===== config.mk =====
export PLATFORM = asap7
export DESIGN_NAME = iob_wishbone2iob
export DESIGN_NICKNAME = d
export VERILOG_FILES = /design/src/rtl/iob_wishbone2iob_pkg.sv /design/src/rtl/iob_reg.sv /design/src/rtl/iob_wishbone2iob.sv
export SDC_FILE = /design/constraint.sdc
export NUM_CORES = 1
export LEC_CHECK = 0
export ABC_AREA = 1
export CAP_MARGIN = 20
export CORE_MARGIN = 0.5
export CORE_UTILIZATION = 45
export CORNER = TC
export DETAILED_ROUTE_END_ITERATION = 6
export DONT_BUFFER_PORTS = 1
export PLACE_DENSITY = 0.63
export SLEW_MARGIN = 20
export SYNTH_ARGS = -nofsm -noshare
export SYNTH_HDL_FRONTEND = slang
export SYNTH_HIERARCHICAL = 1
export SYNTH_MINIMUM_KEEP_SIZE = 0
export SYNTH_SLANG_ARGS = --single-unit

===== constraint.sdc =====
# times in ps, capacitances in fF
create_clock -name clk_i -period 280 [get_ports clk_i]
set_input_delay 14 -clock clk_i [delete_from_list [all_inputs] [get_ports clk_i]]
set_output_delay 14 -clock clk_i [all_outputs]
set_load 2 [all_outputs]

===== src/rtl/iob_wishbone2iob_pkg.sv =====
// Shared definitions for the Wishbone-to-IOb bridge: FSM state encoding.
package iob_wishbone2iob_pkg;

    typedef enum logic [1:0] {
        ST_IDLE = 2'd0,
        ST_REQ  = 2'd1,
        ST_ACK  = 2'd2,
        ST_ERR  = 2'd3
    } state_t;

endpackage


===== src/rtl/iob_reg.sv =====
// Enabled register with asynchronous active-high reset, used for the bridge payload.
module iob_reg #(
    parameter int unsigned    W       = 1,
    parameter logic [W-1:0]   RST_VAL = '0
) (
    input  logic         clk_i,
    input  logic         arst_i,
    input  logic         en_i,
    input  logic [W-1:0] d_i,
    output logic [W-1:0] q_o
);

    logic [W-1:0] data_d;
    logic [W-1:0] data_q;

    always_comb begin
        data_d = en_i ? d_i : data_q;
    end

    // NOTE: sequential state uses non-blocking assignments so every flop samples pre-edge values.
    always_ff @(posedge clk_i or posedge arst_i) begin
        if (arst_i) begin
            data_q <= RST_VAL;
        end else begin
            data_q <= data_d;
        end
    end

    assign q_o = data_q;

endmodule


===== src/rtl/iob_wishbone2iob.sv =====
// Wishbone classic slave to IOb native master bridge; one transfer in flight, timeout -> wb_err_o.
module iob_wishbone2iob
    import iob_wishbone2iob_pkg::*;
#(
    parameter int unsigned ADDR_W    = 32,
    parameter int unsigned DATA_W    = 32,
    parameter int unsigned TIMEOUT_W = 8
) (
    input  logic                clk_i,
    input  logic                arst_i,
    input  logic [ADDR_W-1:0]   wb_adr_i,
    input  logic [DATA_W/8-1:0] wb_sel_i,
    input  logic                wb_we_i,
    input  logic                wb_cyc_i,
    input  logic                wb_stb_i,
    input  logic [DATA_W-1:0]   wb_dat_i,
    output logic [DATA_W-1:0]   wb_dat_o,
    output logic                wb_ack_o,
    output logic                wb_err_o,
    output logic                valid_o,
    output logic [ADDR_W-1:0]   addr_o,
    output logic [DATA_W-1:0]   wdata_o,
    output logic [DATA_W/8-1:0] wstrb_o,
    output logic [DATA_W/8-1:0] sel_o,
    input  logic [DATA_W-1:0]   rdata_i,
    input  logic                ready_i
);

    localparam int unsigned           STRB_W  = DATA_W / 8;
    localparam logic [TIMEOUT_W-1:0]  CNT_MAX = '1;
    localparam logic [TIMEOUT_W-1:0]  CNT_ONE = TIMEOUT_W'(1);

    state_t               state_q, state_d;
    logic [TIMEOUT_W-1:0] cnt_q, cnt_d;
    logic                 abort_q, abort_d;
    logic                 valid_q, valid_d;
    logic                 ack_q, ack_d;
    logic                 err_q, err_d;
    logic                 capture;
    logic                 rdata_en;
    logic                 aborting;
    logic [STRB_W-1:0]    wstrb_in;

    assign wstrb_in = wb_we_i ? wb_sel_i : '0;

    // NOTE: every signal gets a default first so no path through the case leaves one unassigned (no latches).
    always_comb begin
        state_d  = state_q;
        cnt_d    = cnt_q;
        abort_d  = abort_q;
        valid_d  = valid_q;
        ack_d    = 1'b0;
        err_d    = 1'b0;
        capture  = 1'b0;
        rdata_en = 1'b0;
        aborting = abort_q | ~wb_cyc_i;

        case (state_q)
            ST_IDLE: begin
                abort_d = 1'b0;
                if (wb_cyc_i && wb_stb_i) begin
                    capture = 1'b1;
                    valid_d = 1'b1;
                    cnt_d   = '0;
                    state_d = ST_REQ;
                end
            end
            ST_REQ: begin
                abort_d = aborting;
                if (ready_i) begin
                    // A dropped cycle still lets the IOb side finish, but the master hears nothing.
                    valid_d  = 1'b0;
                    rdata_en = ~aborting & (wstrb_o == '0);
                    ack_d    = ~aborting;
                    abort_d  = 1'b0;
                    state_d  = aborting ? ST_IDLE : ST_ACK;
                end else if (cnt_q == CNT_MAX) begin
                    valid_d = 1'b0;
                    err_d   = ~aborting;
                    abort_d = 1'b0;
                    state_d = aborting ? ST_IDLE : ST_ERR;
                end else begin
                    cnt_d = cnt_q + CNT_ONE;
                end
            end
            ST_ACK:  state_d = ST_IDLE;
            ST_ERR:  state_d = ST_IDLE;
            default: state_d = ST_IDLE;
        endcase
    end

    always_ff @(posedge clk_i or posedge arst_i) begin
        if (arst_i) begin
            state_q <= ST_IDLE;
            cnt_q   <= '0;
            abort_q <= 1'b0;
            valid_q <= 1'b0;
            ack_q   <= 1'b0;
            err_q   <= 1'b0;
        end else begin
            state_q <= state_d;
            cnt_q   <= cnt_d;
            abort_q <= abort_d;
            valid_q <= valid_d;
            ack_q   <= ack_d;
            err_q   <= err_d;
        end
    end

    assign valid_o  = valid_q;
    assign wb_ack_o = ack_q;
    assign wb_err_o = err_q;

    iob_reg #(.W(ADDR_W)) u_addr_reg (
        .clk_i(clk_i), .arst_i(arst_i), .en_i(capture), .d_i(wb_adr_i), .q_o(addr_o)
    );

    iob_reg #(.W(DATA_W)) u_wdata_reg (
        .clk_i(clk_i), .arst_i(arst_i), .en_i(capture), .d_i(wb_dat_i), .q_o(wdata_o)
    );

    iob_reg #(.W(STRB_W)) u_wstrb_reg (
        .clk_i(clk_i), .arst_i(arst_i), .en_i(capture), .d_i(wstrb_in), .q_o(wstrb_o)
    );

    iob_reg #(.W(STRB_W)) u_sel_reg (
        .clk_i(clk_i), .arst_i(arst_i), .en_i(capture), .d_i(wb_sel_i), .q_o(sel_o)
    );

    iob_reg #(.W(DATA_W)) u_rdata_reg (
        .clk_i(clk_i), .arst_i(arst_i), .en_i(rdata_en), .d_i(rdata_i), .q_o(wb_dat_o)
    );

endmodule


===== asap7_excerpts/config.mk =====
# Excerpt of asap7/config.mk
# A value set with ?= is a default, which the design's own settings replace.
export DONT_USE_CELLS          = *x1p*_ASAP7* *xp*_ASAP7*
export DONT_USE_CELLS          += SDF* ICG*
export PLACE_DENSITY ?= 0.60
export MIN_ROUTING_LAYER       ?= M2
export MIN_CLK_ROUTING_LAYER   ?= M4
export MAX_ROUTING_LAYER       ?= M7

===== asap7_excerpts/tech.lef =====
# Excerpt of asap7/lef/asap7_tech_1x_201209.lef
LAYER M1
  TYPE ROUTING ;
  DIRECTION VERTICAL ;
  PITCH 0.036 ;
  WIDTH 0.018 ;
END M1
LAYER M2
  TYPE ROUTING ;
  DIRECTION HORIZONTAL ;
  WIDTH 0.018 ;
  PITCH 0.045 0.036 ;
END M2
LAYER M3
  TYPE ROUTING ;
  DIRECTION VERTICAL ;
  PITCH 0.036 ;
  WIDTH 0.018 ;
END M3
LAYER M4
  TYPE ROUTING ;
  DIRECTION HORIZONTAL ;
  PITCH 0.048 ;
  WIDTH 0.024 ;
END M4
LAYER M5
  TYPE ROUTING ;
  DIRECTION VERTICAL ;
  PITCH 0.048 ;
  WIDTH 0.024 ;
END M5
LAYER M6
  TYPE ROUTING ;
  DIRECTION HORIZONTAL ;
  PITCH 0.064 ;
  WIDTH 0.032 ;
END M6
LAYER M7
  TYPE ROUTING ;
  DIRECTION VERTICAL ;
  PITCH 0.064 ;
  WIDTH 0.032 ;
  TYPE ROUTING ;
  DIRECTION VERTICAL ;
END M7
# Excerpt of asap7/lef/asap7sc7p5t_28_R_1x_220121a.lef
SITE asap7sc7p5t
  CLASS CORE ;
  SIZE 0.054 BY 0.270 ;
END asap7sc7p5t

===== asap7_excerpts/setRC.tcl =====
# Excerpt of asap7/setRC.tcl
# kohm/um and fF/um, for estimates until the routed wires are extracted.
set_layer_rc -layer M2 -resistance 4.62311E-02 -capacitance 1.84542E-01
set_layer_rc -layer M3 -resistance 3.63251E-02 -capacitance 1.53955E-01
set_layer_rc -layer M4 -resistance 2.03083E-02 -capacitance 1.89434E-01
set_layer_rc -layer M5 -resistance 1.93005E-02 -capacitance 1.71593E-01
set_layer_rc -layer M6 -resistance 1.18619E-02 -capacitance 1.76146E-01
set_layer_rc -layer M7 -resistance 1.25311E-02 -capacitance 1.47030E-01
set_wire_rc -signal -resistance 3.23151E-02 -capacitance 1.73323E-01
set_wire_rc -clock -resistance 5.13971E-02 -capacitance 1.44549E-01

===== asap7_excerpts/cells.lib =====
/* Excerpt of the cell library that the flow read, with its values unchanged. It holds, for a
   selection of cell families, the type with the most total area after synthesis (run 1). It also
   covers part of the worst setup path after synthesis (run 1). Delay tables are given for some arcs
   of that path, cut to the rows and columns near its slews and loads. The other tables are samples,
   cut to their first index points. All files have the units and conditions of the first. Everything
   else is left out. */
/* asap7/lib/NLDM/asap7sc7p5t_INVBUF_RVT_TT_nldm_220122.lib.gz */
library (asap7sc7p5t_INVBUF_RVT_TT_nldm_211120) {
  delay_model : table_lookup;
  capacitive_load_unit (1,ff);
  leakage_power_unit : "1pW";
  time_unit : "1ps";
  voltage_unit : "1V";
  input_threshold_pct_fall : 50;
  input_threshold_pct_rise : 50;
  nom_temperature : 25;
  nom_voltage : 0.7;
  output_threshold_pct_fall : 50;
  output_threshold_pct_rise : 50;
  slew_lower_threshold_pct_fall : 10;
  slew_lower_threshold_pct_rise : 10;
  slew_upper_threshold_pct_fall : 90;
  slew_upper_threshold_pct_rise : 90;
  operating_conditions (PVT_0P7V_25C) {
    process : 1;
    temperature : 25;
    voltage : 0.7;
  }
  lu_table_template (delay_template_7x7_x1) {
    variable_1 : input_net_transition;
    variable_2 : total_output_net_capacitance;
  }
  cell (INVx1_ASAP7_75t_R) {
    area : 0.04374;
    leakage_power () {
      value : 51.1588;
    }
    pin (Y) {
      direction : output;
      function : "!A";
    }
    pin (A) {
      direction : input;
      capacitance : 0.619928;
      rise_capacitance : 0.619928;
      fall_capacitance : 0.619647;
    }
  }
  cell (INVx2_ASAP7_75t_R) {
    area : 0.05832;
    pin (Y) {
      direction : output;
      function : "!A";
      timing () {
        related_pin : "A";
        timing_sense : negative_unate;
        timing_type : combinational;
        cell_fall (delay_template_7x7_x1) {
          index_1 ("40, 80, 160");
          index_2 ("2.88, 5.76");
          values ( \
            "17.2747, 24.2315", \
            "22.9061, 32.6405", \
            "30.1373, 43.4081" \
          );
        }
      }
    }
    pin (A) {
      direction : input;
      capacitance : 1.19281;
      rise_capacitance : 1.19281;
      fall_capacitance : 1.19161;
    }
  }
}
/* asap7/lib/NLDM/asap7sc7p5t_OA_RVT_TT_nldm_211120.lib.gz */
library (asap7sc7p5t_OA_RVT_TT_nldm_211120) {
  power_lut_template (power_template_7x7_x1) {
    variable_1 : input_transition_time;
    variable_2 : total_output_net_capacitance;
  }
  cell (OAI21x1_ASAP7_75t_R) {
    area : 0.11664;
    leakage_power () {
      value : 140.085;
    }
    pin (Y) {
      direction : output;
      function : "(!A1 * !A2) + (!B)";
      internal_power () {
        related_pin : "B";
        when : "(!A1 * A2)";
        rise_power (power_template_7x7_x1) {
          index_1 ("5, 10, 20");
          index_2 ("0.72, 1.44, 2.88");
          values ( \
            "0.340016, 0.343668, 0.349536", \
            "0.330112, 0.336726, 0.33913", \
            "0.325808, 0.327741, 0.335366" \
          );
        }
      }
    }
    pin (A1) {
      direction : input;
      capacitance : 1.1124;
      rise_capacitance : 1.1124;
      fall_capacitance : 1.09705;
    }
    pin (A2) {
      direction : input;
      capacitance : 0.952497;
      rise_capacitance : 0.952497;
      fall_capacitance : 0.952422;
    }
    pin (B) {
      direction : input;
      capacitance : 1.25069;
      rise_capacitance : 1.24855;
      fall_capacitance : 1.25069;
    }
  }
}
/* asap7/lib/NLDM/asap7sc7p5t_SEQ_RVT_TT_nldm_220123.lib */
library (asap7sc7p5t_SEQ_RVT_TT_nldm_220123) {
  lu_table_template (delay_template_7x7) {
    variable_1 : input_net_transition;
    variable_2 : total_output_net_capacitance;
  }
  power_lut_template (passive_power_template_7x1) {
    variable_1 : input_transition_time;
  }
  cell (DFFASRHQNx1_ASAP7_75t_R) {
    area : 0.37908;
    leakage_power () {
      value : 288.555;
    }
    pin (QN) {
      direction : output;
      function : "IQN";
      timing () {
        related_pin : "CLK";
        timing_sense : non_unate;
        timing_type : rising_edge;
        cell_rise (delay_template_7x7) {
          index_1 ("5, 10");
          index_2 ("2.88, 5.76, 11.52");
          values ( \
            "65.0016, 79.1087, 103.387", \
            "66.7304, 80.8384, 105.117" \
          );
        }
      }
    }
    pin (CLK) {
      direction : input;
      capacitance : 0.462899;
      rise_capacitance : 0.462899;
      fall_capacitance : 0.461096;
      internal_power () {
        when : "(!D * !RESETN * !SETN * !QN)";
        rise_power (passive_power_template_7x1) {
          index_1 ("5, 10, 20");
          values ( \
            "0.267014, 0.264108, 0.259228" \
          );
        }
      }
    }
    pin (D) {
      direction : input;
      capacitance : 0.561679;
      rise_capacitance : 0.561679;
      fall_capacitance : 0.558755;
    }
    pin (RESETN) {
      direction : input;
      capacitance : 0.73979;
      rise_capacitance : 0.73979;
      fall_capacitance : 0.737324;
    }
    pin (SETN) {
      direction : input;
      capacitance : 1.07945;
      rise_capacitance : 1.07724;
      fall_capacitance : 1.07945;
    }
    ff (IQN,IQNN) {
      clear : "!SETN";
      clocked_on : "CLK";
      next_state : "!D";
      preset : "!RESETN";
    }
  }
}
/* asap7/lib/NLDM/asap7sc7p5t_SIMPLE_RVT_TT_nldm_211120.lib.gz */
library (asap7sc7p5t_SIMPLE_RVT_TT_nldm_211120) {
  lu_table_template (delay_template_7x7_x1) {
    variable_1 : input_net_transition;
    variable_2 : total_output_net_capacitance;
  }
  cell (AND3x2_ASAP7_75t_R) {
    area : 0.10206;
    pin (Y) {
      direction : output;
      function : "(A * B * C)";
      timing () {
        related_pin : "A";
        timing_sense : positive_unate;
        timing_type : combinational;
        cell_rise (delay_template_7x7_x1) {
          index_1 ("20, 40, 80");
          index_2 ("1.44, 2.88, 5.76");
          values ( \
            "31.0709, 35.2807, 42.2934", \
            "36.7671, 40.9843, 48.0089", \
            "45.1883, 49.5315, 56.6829" \
          );
        }
      }
    }
    pin (A) {
      direction : input;
      capacitance : 0.590458;
      rise_capacitance : 0.589166;
      fall_capacitance : 0.590458;
    }
    pin (B) {
      direction : input;
      capacitance : 0.550805;
      rise_capacitance : 0.550805;
      fall_capacitance : 0.539369;
    }
    pin (C) {
      direction : input;
      capacitance : 0.584114;
      rise_capacitance : 0.584114;
      fall_capacitance : 0.571866;
    }
  }
  cell (NAND2x1_ASAP7_75t_R) {
    area : 0.08748;
    leakage_power () {
      value : 91.2355;
    }
    pin (Y) {
      direction : output;
      function : "(!A) + (!B)";
      timing () {
        related_pin : "A";
        timing_sense : negative_unate;
        timing_type : combinational;
        cell_fall (delay_template_7x7_x1) {
          index_1 ("10, 20");
          index_2 ("0.72, 1.44, 2.88");
          values ( \
            "8.81233, 10.9406, 15.108", \
            "10.6367, 13.1409, 17.5877" \
          );
        }
      }
    }
    pin (A) {
      direction : input;
      capacitance : 0.990183;
      rise_capacitance : 0.990183;
      fall_capacitance : 0.953971;
    }
    pin (B) {
      direction : input;
      capacitance : 0.990331;
      rise_capacitance : 0.988843;
      fall_capacitance : 0.990331;
    }
  }
  cell (NOR2x1_ASAP7_75t_R) {
    area : 0.08748;
    pin (Y) {
      direction : output;
      function : "(!A * !B)";
      timing () {
        related_pin : "B";
        timing_sense : negative_unate;
        timing_type : combinational;
        cell_rise (delay_template_7x7_x1) {
          index_1 ("20, 40");
          index_2 ("0.72, 1.44, 2.88");
          values ( \
            "12.2779, 15.8252, 21.623", \
            "15.6756, 20.4139, 27.8606" \
          );
        }
      }
    }
    pin (A) {
      direction : input;
      capacitance : 1.00136;
      rise_capacitance : 0.963743;
      fall_capacitance : 1.00136;
    }
    pin (B) {
      direction : input;
      capacitance : 1.01718;
      rise_capacitance : 1.01718;
      fall_capacitance : 1.01471;
    }
  }
}

Use of the excerpt's cells after synthesis (run 1):

Cells by type
* DFFASRHQNx1: count 118, area of all instances 44.731 sq um
* OAI21x1: count 124, area of all instances 14.463 sq um
* NAND2x1: count 93, area of all instances 8.136 sq um
* INVx1: count 128, area of all instances 5.599 sq um
* NOR2x1: count 11, area of all instances 0.962 sq um
* AND3x2: count 1, area of all instances 0.102 sq um
* INVx2: count 1, area of all instances 0.058 sq um
* other types (16): count 84, area of all instances 12.145 sq um
* all cells: count 560, area of all instances 86.197 sq um

Slew, load and delay along the worst setup path after synthesis (run 1):

Ideal clock, no wire load.

* path kind: reg2reg
* launch clock arrival: 0.0 ps

Arc by arc
* DFFASRHQNx1: timing arc CLK->QN, transitions rise->rise, input transition 0.0 ps, load 4.21 fF, arc delay 69.8 ps
* INVx2: timing arc A->Y, transitions rise->fall, input transition 50.4 ps, load 4.24 fF, arc delay 22.4 ps
* NOR2x1: timing arc B->Y, transitions fall->rise, input transition 25.1 ps, load 1.25 fF, arc delay 16.0 ps
* BUFx3: timing arc A->Y, transitions rise->rise, input transition 22.7 ps, load 7.75 fF, arc delay 30.4 ps
* AND3x2: timing arc A->Y, transitions rise->rise, input transition 26.9 ps, load 1.15 fF, arc delay 32.2 ps
* AND3x1: timing arc A->Y, transitions rise->rise, input transition 13.5 ps, load 2.34 fF, arc delay 32.0 ps
* BUFx12f: timing arc A->Y, transitions rise->rise, input transition 26.4 ps, load 14.59 fF, arc delay 25.5 ps
* BUFx12f: timing arc A->Y, transitions rise->rise, input transition 16.8 ps, load 11.77 fF, arc delay 21.8 ps
* NAND2x1: timing arc A->Y, transitions rise->fall, input transition 14.3 ps, load 1.25 fF, arc delay 11.3 ps
* OAI21x1: timing arc B->Y, transitions fall->rise, input transition 11.8 ps, load 0.56 fF, arc delay 7.7 ps

* arrival time: 269.0 ps
* required time: 254.9 ps
* setup slack: -14.1 ps

==> reports/metrics.cfg, run 1 <==
[power_and_ir_drop]
power_density_nw_per_um2=19300
total_power_uw=2390
irDropWorstVdd_v=0.00551
leakage_uw=0.0907

[routing]
dr.pass1.iters=4
dr_total_vias=6683
wirelength_mm=1.92
drc=0
vias_per_cell=5.72
post_drt_wl_per_cell_um=1.65
ant_nets=0
dr.first_iter.drc_count=120

[placed_design]
dp.cells=775
port_buffers=0
place_hpwl_mm=1.15
routabilityCongestion=0.563
place_ws_ps=19.2

[sta]
rsz0062_at_grt=no
fmax_mhz=3530
hold_slack_ps=-47.8
slew_viol_final=0
hold_viol=74
fin_crit_ps=283
setup_ws_ps=-3.25
finClkSkew_ps=5.16
relSlewSlack=0.602
worst_pin_slew_ps=127
setup_viol=2
timing.final.crit_share=1.01

[layout]
fillers=788
final_cells=1169
n_antenna_cell=0
areaGrowthSynthToFinish_pct=43.7
nets=1160
layout-drive-gt1-share=0.433

[worst_setup_path]
slowest_stage=DFFASRHQNx1
cp-end-kind=flip-flop
worstReg2RegStart=state_q[0]$_DFFE_PP0P_
worstPathRequired_ps=354
crit_fanout=52
rrSetupSlack_ps=-3
slowest_delay_ps=64
worst_setup_path_start_kind=flip-flop
critPathKind=flip-flop to flip-flop
rr_endpoint=u_wstrb_reg/q_o[2]$_DFFE_PP0P_
crit_path_start=state_q[0]$_DFFE_PP0P_
critical_path_buf_inv_count=4
reg2reg_depth=8
cp_top_family=buffers and inverters
crit_arrival_ps=357
cp_num_cells=8
path_cells=BUFx3 -> NAND2x2 -> NOR2x2 -> BUFx24 -> NAND2x2 -> BUFx2 -> OAI21x1 -> BUFx2

[synth]
yosys.cell_count.top_type=INVx1
synth-async-reset-ratio=1.00
netlist_top_cells_count=INVx1 (128), OAI21x1 (124), DFFASRHQNx1 (118), NAND2x1 (93), NAND2x2 (23)
synth_ff_type=DFFASRHQNx1
synthCells=560
yosysTopAreaCellShare=0.519
ys_ff_latch=118
yosysTopAreaCell=DFFASRHQNx1
yosysSeqAreaShare=0.519
synth_warnings=37
synth_area_um2=86.2
yosysUniqueCellTypes=23
postSynthAreaPerCell_um2=0.154
synth_area_leaders=DFFASRHQNx1 (52%), OAI21x1 (17%), NAND2x1 (9.4%)

[floorplan]
boundaryPins=213
fp.coreArea_um2=190
die_h_um=14.8
die_x_um=14.8
initial_core_util=0.455
design.die.area_um2=220
placementRows=51

[global_route]
grt_use_total=0.0899
grt_pass1_wl_mm=2.62
grt_max_degree=53
grt_pass1_vias=5821
overflow=0

[clock_tree]
clk_pin_slew_ps=15
cts_sinks=118
cts_root_buf=BUFx4
cts_buffers=17
htreeDepth=4
cts_tree=done
clock_latency_ps=82
cts.path.max_buffers=2

[outcome]
status=finished, violations left
violations=negative hold slack, negative setup slack

[hold_path]
min_path_cells=3
min_to=u_rdata_reg/q_o[5]$_DFFE_PP0P_
worst_hold_path_type=input pin to flip-flop
hold_start=rdata_i[5]

[run]
max_cap_violations=0

-- metrics by stage --
step / util / TNS [ps] / cell area, µm² / hold slack, ps
floorplan: - / 0 / 91.4 / 1.45
global placement: 0.486 / 0 / 92.2 / 3.75
detailed placement: 0.486 / 0 / 92.2 / 4.76
CTS: 0.576 / 0 / 109 / -52.8
global route: 0.653 / 0 / 124 / -51.3
finish: 0.653 / -5.04 / 124 / -47.8
-- layout by cell type (no fill, tap or decap), types with 2 or more instances in the layout --
cell type      n
BUFx2        358
INVx1        128
OAI21x1      124
DFFASRHQNx1  118
TIEHIx1      118
NAND2x1       93
NAND2x2       23
BUFx3         20
BUFx10        17
NOR2x1        11
AND2x2         9
BUFx6f         8
AO21x1         5
INVx5          4
INVx3          4
NOR2x2         3
OA21x2         3
INVx4          3
AOI21x1        2
AND3x1         2
AND3x4         2
BUFx8          2
-- kinds of logic after synthesis --
family                 after synthesis  synth area share
AOI/OAI and AO/OA                  135             0.181
buffers and inverters              154             0.126
DFF                                118             0.519
other                                6           0.00304
and+or+nand+nor                    147             0.171
-- layout make-up --
class / count / area, µm² / area share
clock inverters: 13 / 1.40 / 0.0113
tie cells: 118 / 5.16 / 0.0417
well taps: 102 / 2.97 / 0.0240
clock buffers: 19 / 3.72 / 0.0300
flip-flops and latches: 118 / 44.7 / 0.361
inverters: 129 / 5.66 / 0.0457
multi-input cells: 282 / 30.5 / 0.247
repair buffers: 388 / 29.7 / 0.239
-- how the worst max path moves through the flow --
stage | end
after floorplan | u_rdata_reg/q_o[0]$_DFFE_PP0P_
after global placement | cnt_q[1]$_DFFE_PP0P_
after detailed placement | u_rdata_reg/q_o[18]$_DFFE_PP0P_
after CTS | u_rdata_reg/q_o[4]$_DFFE_PP0P_
after global routing | u_rdata_reg/q_o[18]$_DFFE_PP0P_
final | u_wstrb_reg/q_o[2]$_DFFE_PP0P_
-- timing repair --
| action | CTS | global route |
|---|---|---|
| hold buffers | 162 | 196 |
| setup buffers | 0 | 4 |
| gates resized for setup | 0 | 1 |
| setup endpoints to repair | 0 | 11 |
| endpoints found under the hold margin | 218 | 100 |
-- sequential cells by signal (all words and copies together), names as in the netlist --
name and cells:
u_wdata_reg/q_o 32, u_sel_reg/q_o 4, u_addr_reg/q_o 32, wb_ack_o 1
abort_q 1, valid_o 1, state_q 2, wb_err_o 1
cnt_q 8, u_wstrb_reg/q_o 4, u_rdata_reg/q_o 32
-- per-layer routing --
layer,routed length [µm],GRT usage
M2,607,0.192
M3,1040,0.181
M4,202,0.0374
M5,71,0.0314
M6,0,0
M7,0,0
-- power breakdown --
part           total, µW  internal (µW)  switching (µW)
logic                863            348             515
clock network        527            297             230
registers           1000            817             183
total               2390           1460             928
-- worst min-delay path: cells and delay by family --
| family | cells | cell delay, ps |
|---|---|---|
| buf+inv | 1 | 15 |
| simple gates | 1 | 10 |
| compound gates | 1 | 8 |
Power figures use the tool's default switching activity.
==> run 2, diff against run 1 <==
--- a/config.mk
+++ b/config.mk
@@ -6,13 +6,13 @@
 export NUM_CORES = 1
 export LEC_CHECK = 0
 export ABC_AREA = 1
+export BUFFER_PORTS_ARGS = -buffer_cell BUFx2_ASAP7_75t_R
 export CAP_MARGIN = 20
 export CORE_MARGIN = 0.5
 export CORE_UTILIZATION = 45
 export CORNER = TC
 export DETAILED_ROUTE_END_ITERATION = 6
-export DONT_BUFFER_PORTS = 1
-export PLACE_DENSITY = 0.63
+export PLACE_DENSITY = 0.74
 export SLEW_MARGIN = 20
 export SYNTH_ARGS = -nofsm -noshare
 export SYNTH_HDL_FRONTEND = slang
==> run 2 against run 1 <==
The flow now finishes without violations. Sequential power hardly changed. Via count up 19%. Combinational power is 38% higher. Critical path type unchanged. Largest cell class is now buffers. Largest power group is now combinational cells. Highest routed layer unchanged.
==> reports/metrics.cfg, run 2 (synthesized netlist as in run 1, its figures left out) <==
[worst_setup_path]
rr_endpoint=u_wdata_reg/q_o[25]$_DFFE_PP0P_
rrSetupSlack_ps=5
crit_fanout=42
worstPathRequired_ps=355
reg2reg_depth=8
crit_top_cell=BUFx2
slowest_stage=DFFASRHQNx1
critical_path_buf_inv_count=4
cp-end-kind=flip-flop
slowest_delay_ps=64
path_cells=BUFx3 -> NAND2x2 -> NOR2x2 -> BUFx16f -> NAND2x1 -> BUFx2 -> OAI21x1 -> BUFx2
crit_arrival_ps=349
worstReg2RegStart=state_q[1]$_DFFE_PP0P_
critPathKind=flip-flop to flip-flop
worst_setup_path_start_kind=flip-flop
cp_top_family=buffers and inverters

[power_and_ir_drop]
total_power_uw=2750
leakage_uw=0.113
power_density_nw_per_um2=19200
irDropWorstVdd_v=0.00706

[routing]
dr.first_iter.drc_count=161
post_drt_wl_per_cell_um=1.59
dr_total_vias=7978
wirelength_mm=2.28
vias_per_cell=5.57
drc=0
ant_nets=0
dr.pass1.iters=4

[clock_tree]
cts_root_buf=BUFx4
htreeDepth=4
cts_sinks=118
clk_pin_slew_ps=15
cts.path.max_buffers=2
cts_tree=done
cts_buffers=17
clock_latency_ps=82

[layout]
nets=1423
n_antenna_cell=0
layout-drive-gt1-share=0.546
fillers=773
layout_commonest_cell=BUFx2
layout_common_cells=BUFx2 (625), INVx1 (128), OAI21x1 (124)
fin_util=0.755
areaGrowthSynthToFinish_pct=66.2

[sta]
relSlewSlack=0.612
timing.final.crit_share=0.981
tns_ps=0
hold_slack_ps=3.59
fmax_mhz=3640
hold_viol=0
fin_crit_ps=275
finClkSkew_ps=5.27
slew_viol_final=0
rsz0062_at_grt=yes
worst_pin_slew_ps=124
setup_ws_ps=5.43
setup_viol=0

[placed_design]
routabilityCongestion=0.564
place_ws_ps=20.7
place_hpwl_mm=1.21
port_buffers=212

[outcome]
status=complete, no violations

[hold_path]
hold_start=wb_cyc_i
min_path_cells=6
worst_hold_path_type=input pin to flip-flop
min_to=valid_o$_DFFE_PP0P_

[floorplan]
die_h_um=14.8
boundaryPins=213
design.die.area_um2=220
placementRows=51
die_x_um=14.8
fp.coreArea_um2=190
initial_core_util=0.455

[global_route]
grt_use_total=0.104
grt_pass1_vias=6750
overflow=0
grt_pass1_wl_mm=3.03
grt_max_degree=43

[run]
max_cap_violations=0

[run 2: cell count changes in the layout (fill, tap and decap cells not counted), sizes merged]
cell	before	now
BUF	407	671
INV	141	140
[run 2: worst max-delay path by stage]
stage	from	end	slack [ps]	depth (start not counted)
floorplan	state_q[1]$_DFFE_PP0P_	u_rdata_reg/q_o[0]$_DFFE_PP0P_	2	8
global placement	state_q[1]$_DFFE_PP0P_	u_rdata_reg/q_o[28]$_DFFE_PP0P_	24	7
detailed placement	cnt_q[0]$_DFFE_PP0P_	cnt_q[1]$_DFFE_PP0P_	21	5
CTS	state_q[1]$_DFFE_PP0P_	u_addr_reg/q_o[5]$_DFFE_PP0P_	0.3	8
global route	state_q[1]$_DFFE_PP0P_	u_wdata_reg/q_o[20]$_DFFE_PP0P_	-7	8
finish	state_q[1]$_DFFE_PP0P_	u_wdata_reg/q_o[25]$_DFFE_PP0P_	5	8
[run 2: report_power, final]
group	switching, µW	internal [µW]	leakage, µW
logic	606	589	0.0860
registers	187	817	0.0199
clock network	234	313	0.00723
[run 2: layout make-up]
| cell class | count | area (µm²) | area share |
|---|---|---|---|
| Timing Repair Buffer | 651 | 48.8 | 0.341 |
| Sequential cell | 118 | 44.7 | 0.312 |
| Clock buffer | 20 | 3.95 | 0.0276 |
| Inverter | 129 | 5.66 | 0.0395 |
| Tap cell | 102 | 2.97 | 0.0208 |
| Clock inverter | 12 | 1.33 | 0.00926 |
| Tie cell | 118 | 5.16 | 0.0360 |
| Multi-Input combinational cell | 282 | 30.6 | 0.214 |
[run 2: per-stage QoR]
| step | area [µm²] | cells |
|---|---|---|
| after floorplan | 91.4 | 672 |
| final | 143 | 1432 |
| after detailed placement | 107 | 982 |
| after CTS | 127 | 1218 |
| after global routing | 143 | 1432 |
| after global placement | 107 | 982 |
[run 2: per-layer routing]
layer,vias to the layer above,track usage,wire (µm)
M2,4184,0.219,702
M7,-,0,0
M4,157,0.0372,213
M6,0,0,0
M5,0,0.0462,120
M1,3070,-,-
M3,567,0.211,1240
[run 2: timing repair]
action                                 CTS  global route
resized for setup                        0            12
setup endpoints to repair                0            32
setup buffers                            0             5
endpoints found under the hold margin  202            84
hold buffers                           204           209
[run 2: worst reg2reg max path, stage by stage (launching register included)]
cell and delay, ps:
DFFASRHQNx1 64, BUFx3 28, NAND2x2 16, NOR2x2 23
BUFx16f 34, NAND2x1 46, BUFx2 24, OAI21x1 10
BUFx2 22
==> run 3, diff against run 2 <==
--- a/config.mk
+++ b/config.mk
@@ -5,7 +5,6 @@
 export SDC_FILE = /design/constraint.sdc
 export NUM_CORES = 1
 export LEC_CHECK = 0
-export ABC_AREA = 1
 export BUFFER_PORTS_ARGS = -buffer_cell BUFx2_ASAP7_75t_R
 export CAP_MARGIN = 20
 export CORE_MARGIN = 0.5
==> run 3 against run 2 <==
The run now ends with negative setup slack unresolved. Critical path depth down 4. Sequential share of layout area grew 1.8 points. Area after synthesis is 0.41% lower. Register-to-register slack got worse by 20 ps. Maximum frequency fell by 6.7%. Sequential cell count did not move. Setup slack worse by 20 ps. Synthesized cell count rose by 15%. Non-clock buffer count shrank 107. Highest routed layer is now M6.
==> reports/metrics.cfg, run 3 <==
[outcome]
violations=negative setup slack
status=finished, violations left

[synth]
yosysTopAreaCellShare=0.521
postSynthAreaPerCell_um2=0.133
synth_ff_type=DFFASRHQNx1
synthCells=645
yosysSeqAreaShare=0.521
yosysTopAreaCell=DFFASRHQNx1
synth_warnings=37
yosys.cell_count.top_type=INVx1
synth_area_leaders=DFFASRHQNx1 (52%), OA21x2 (13%), INVx1 (12%)
yosysUniqueCellTypes=24
netlist_top_cells_count=INVx1 (227), DFFASRHQNx1 (118), OA21x2 (110), NAND2x1 (93)
synth-async-reset-ratio=1.00
synth_area_um2=85.8
ys_ff_latch=118

[routing]
drc=0
wl_m4_um=196
post_drt_wl_per_cell_um=1.53
dr_total_vias=7750
dr.first_iter.drc_count=195
ant_nets=0
vias_per_cell=5.50
m2_length_um=682
dr.pass1.iters=4
wirelength_mm=2.15
wl_m3_mm=1.17

[layout]
final-seq-area_um2=44.7
layout-drive-gt1-share=0.547
fillers=821
areaGrowthSynthToFinish_pct=57.5
multiInputGateArea_um2=26.4
postLayoutCellArea_um2=135
layout_common_cells=BUFx2 (529), INVx1 (227), DFFASRHQNx1 (118), TIEHIx1 (118), OA21x2 (110)
final_cells=1408
layout_commonest_cell=BUFx2
n_antenna_cell=0
nets=1400

[global_route]
grt_use_total=0.110
grt_pass1_vias=6956
overflow=0
grt_pass1_wl_mm=3.05
grt_max_degree=83

[power_and_ir_drop]
power_density_nw_per_um2=17600
total_power_uw=2380
leakage_uw=0.105
irDropWorstVdd_v=0.00607

[sta]
relSlewSlack=0.512
timing.final.crit_share=1.05
tns_ps=-199
finClkSkew_ps=4.51
slew_viol_final=0
rsz0062_at_grt=no
fmax_mhz=3400
hold_viol=0
setup_ws_ps=-14.3
fin_crit_ps=294
setup_viol=23
worst_pin_slew_ps=156

[placed_design]
dp.cells=1061
dpl_cell_area_um2=107
port_buffers=212
place_hpwl_mm=1.21
routabilityCongestion=0.551

[clock_tree]
clock_latency_ps=82
cts_sinks=118
cts_root_buf=BUFx4
cts_buffers=17
cts_tree=done
cts.path.max_buffers=2
clk_pin_slew_ps=13
htreeDepth=4

[floorplan]
fp.coreArea_um2=190
die_h_um=14.8
die_x_um=14.8
initial_core_util=0.453
boundaryPins=213
placementRows=51
design.die.area_um2=219

[hold_path]
worst_hold_path_type=input pin to flip-flop

[worst_setup_path]
crit_arrival_ps=356
crit_fanout=82
cp-end-kind=flip-flop
worstPathRequired_ps=342
critPathKind=flip-flop to flip-flop
worst_setup_path_start_kind=flip-flop

[run]
max_cap_violations=0

[run 3: per-stage QoR]
step | hold slack, ps | worst slack (ps) | utilization
5_1_grt | 0.602 | 3.59 | 0.713
4_1_cts | -38.3 | 11.5 | 0.677
6_report | 2.43 | -14.3 | 0.713
2_1_floorplan | 1.45 | 19.6 | -
3_5_place_dp | 31.6 | 16.6 | 0.564
3_3_place_gp | 31.0 | 18.7 | 0.564
[run 3: critical path, stage by stage, from the launching register on]
cell	delay [ps]
DFFASRHQNx1	66
AND3x1	39
AND3x2	41
BUFx24	33
OA21x2	47
[run 3: power breakdown]
| group | internal, µW | total, µW | leakage, µW | switching [µW] |
|---|---|---|---|---|
| Clock | 360 | 567 | 0.00759 | 206 |
| Sequential | 769 | 835 | 0.0206 | 66.0 |
| Combinational | 487 | 981 | 0.0766 | 494 |
| Total | 1620 | 2380 | 0.105 | 766 |
[run 3: kinds of logic (layout without fill, tap and decap cells)]
group / count (synthesis) / count (layout) / share of synthesized area
other cells: 6 / 118 / 0.00306
flops: 118 / 118 / 0.521
simple gates: 139 / 139 / 0.153
buf+inv: 253 / 802 / 0.169
compound gates: 129 / 129 / 0.155
[run 3: worst paths after layout]
check,startpoint,end,slack (ps),cells past startpoint
setup / recovery,state_q[0]$_DFFE_PP0P_,u_addr_reg/q_o[4]$_DFFE_PP0P_,-14,4
hold / removal,wb_stb_i,cnt_q[7]$_DFFE_PP0P_,2,5
setup reg to reg,state_q[0]$_DFFE_PP0P_,u_addr_reg/q_o[4]$_DFFE_PP0P_,-14,4
hold reg to reg,cnt_q[7]$_DFFE_PP0P_,cnt_q[7]$_DFFE_PP0P_,63,1
max in group asynchronous,arst_i,u_addr_reg/q_o[4]$_DFFE_PP0P_,192,7
min in group asynchronous,arst_i,u_sel_reg/q_o[1]$_DFFE_PP0P_,17,6
[run 3: cell type report]
class	count	area share
Sequential cell	118	0.331
Timing Repair Buffer	544	0.302
Multi-Input combinational cell	268	0.195
Inverter	227	0.0734
Tie cell	118	0.0382
Clock buffer	26	0.0361
Tap cell	102	0.0220
Clock inverter	5	0.00280
[run 3: repair_timing]
item	in CTS	in global routing
resized for setup	0	2
hold buffers	221	94
hold endpoints to repair	229	36
setup endpoints to repair	0	23
setup buffers	0	1
[run 3: per-layer routing]
| metal | GRT usage | vias to the layer above | share of wire |
|---|---|---|---|
| M7 | 0 | - | 0 |
| M6 | 0 | 0 | 0.00047 |
| M5 | 0.0399 | 2 | 0.048 |
| M4 | 0.0333 | 164 | 0.091 |
| M3 | 0.240 | 497 | 0.54 |
| M2 | 0.222 | 4056 | 0.32 |
| M1 | - | 3031 | - |
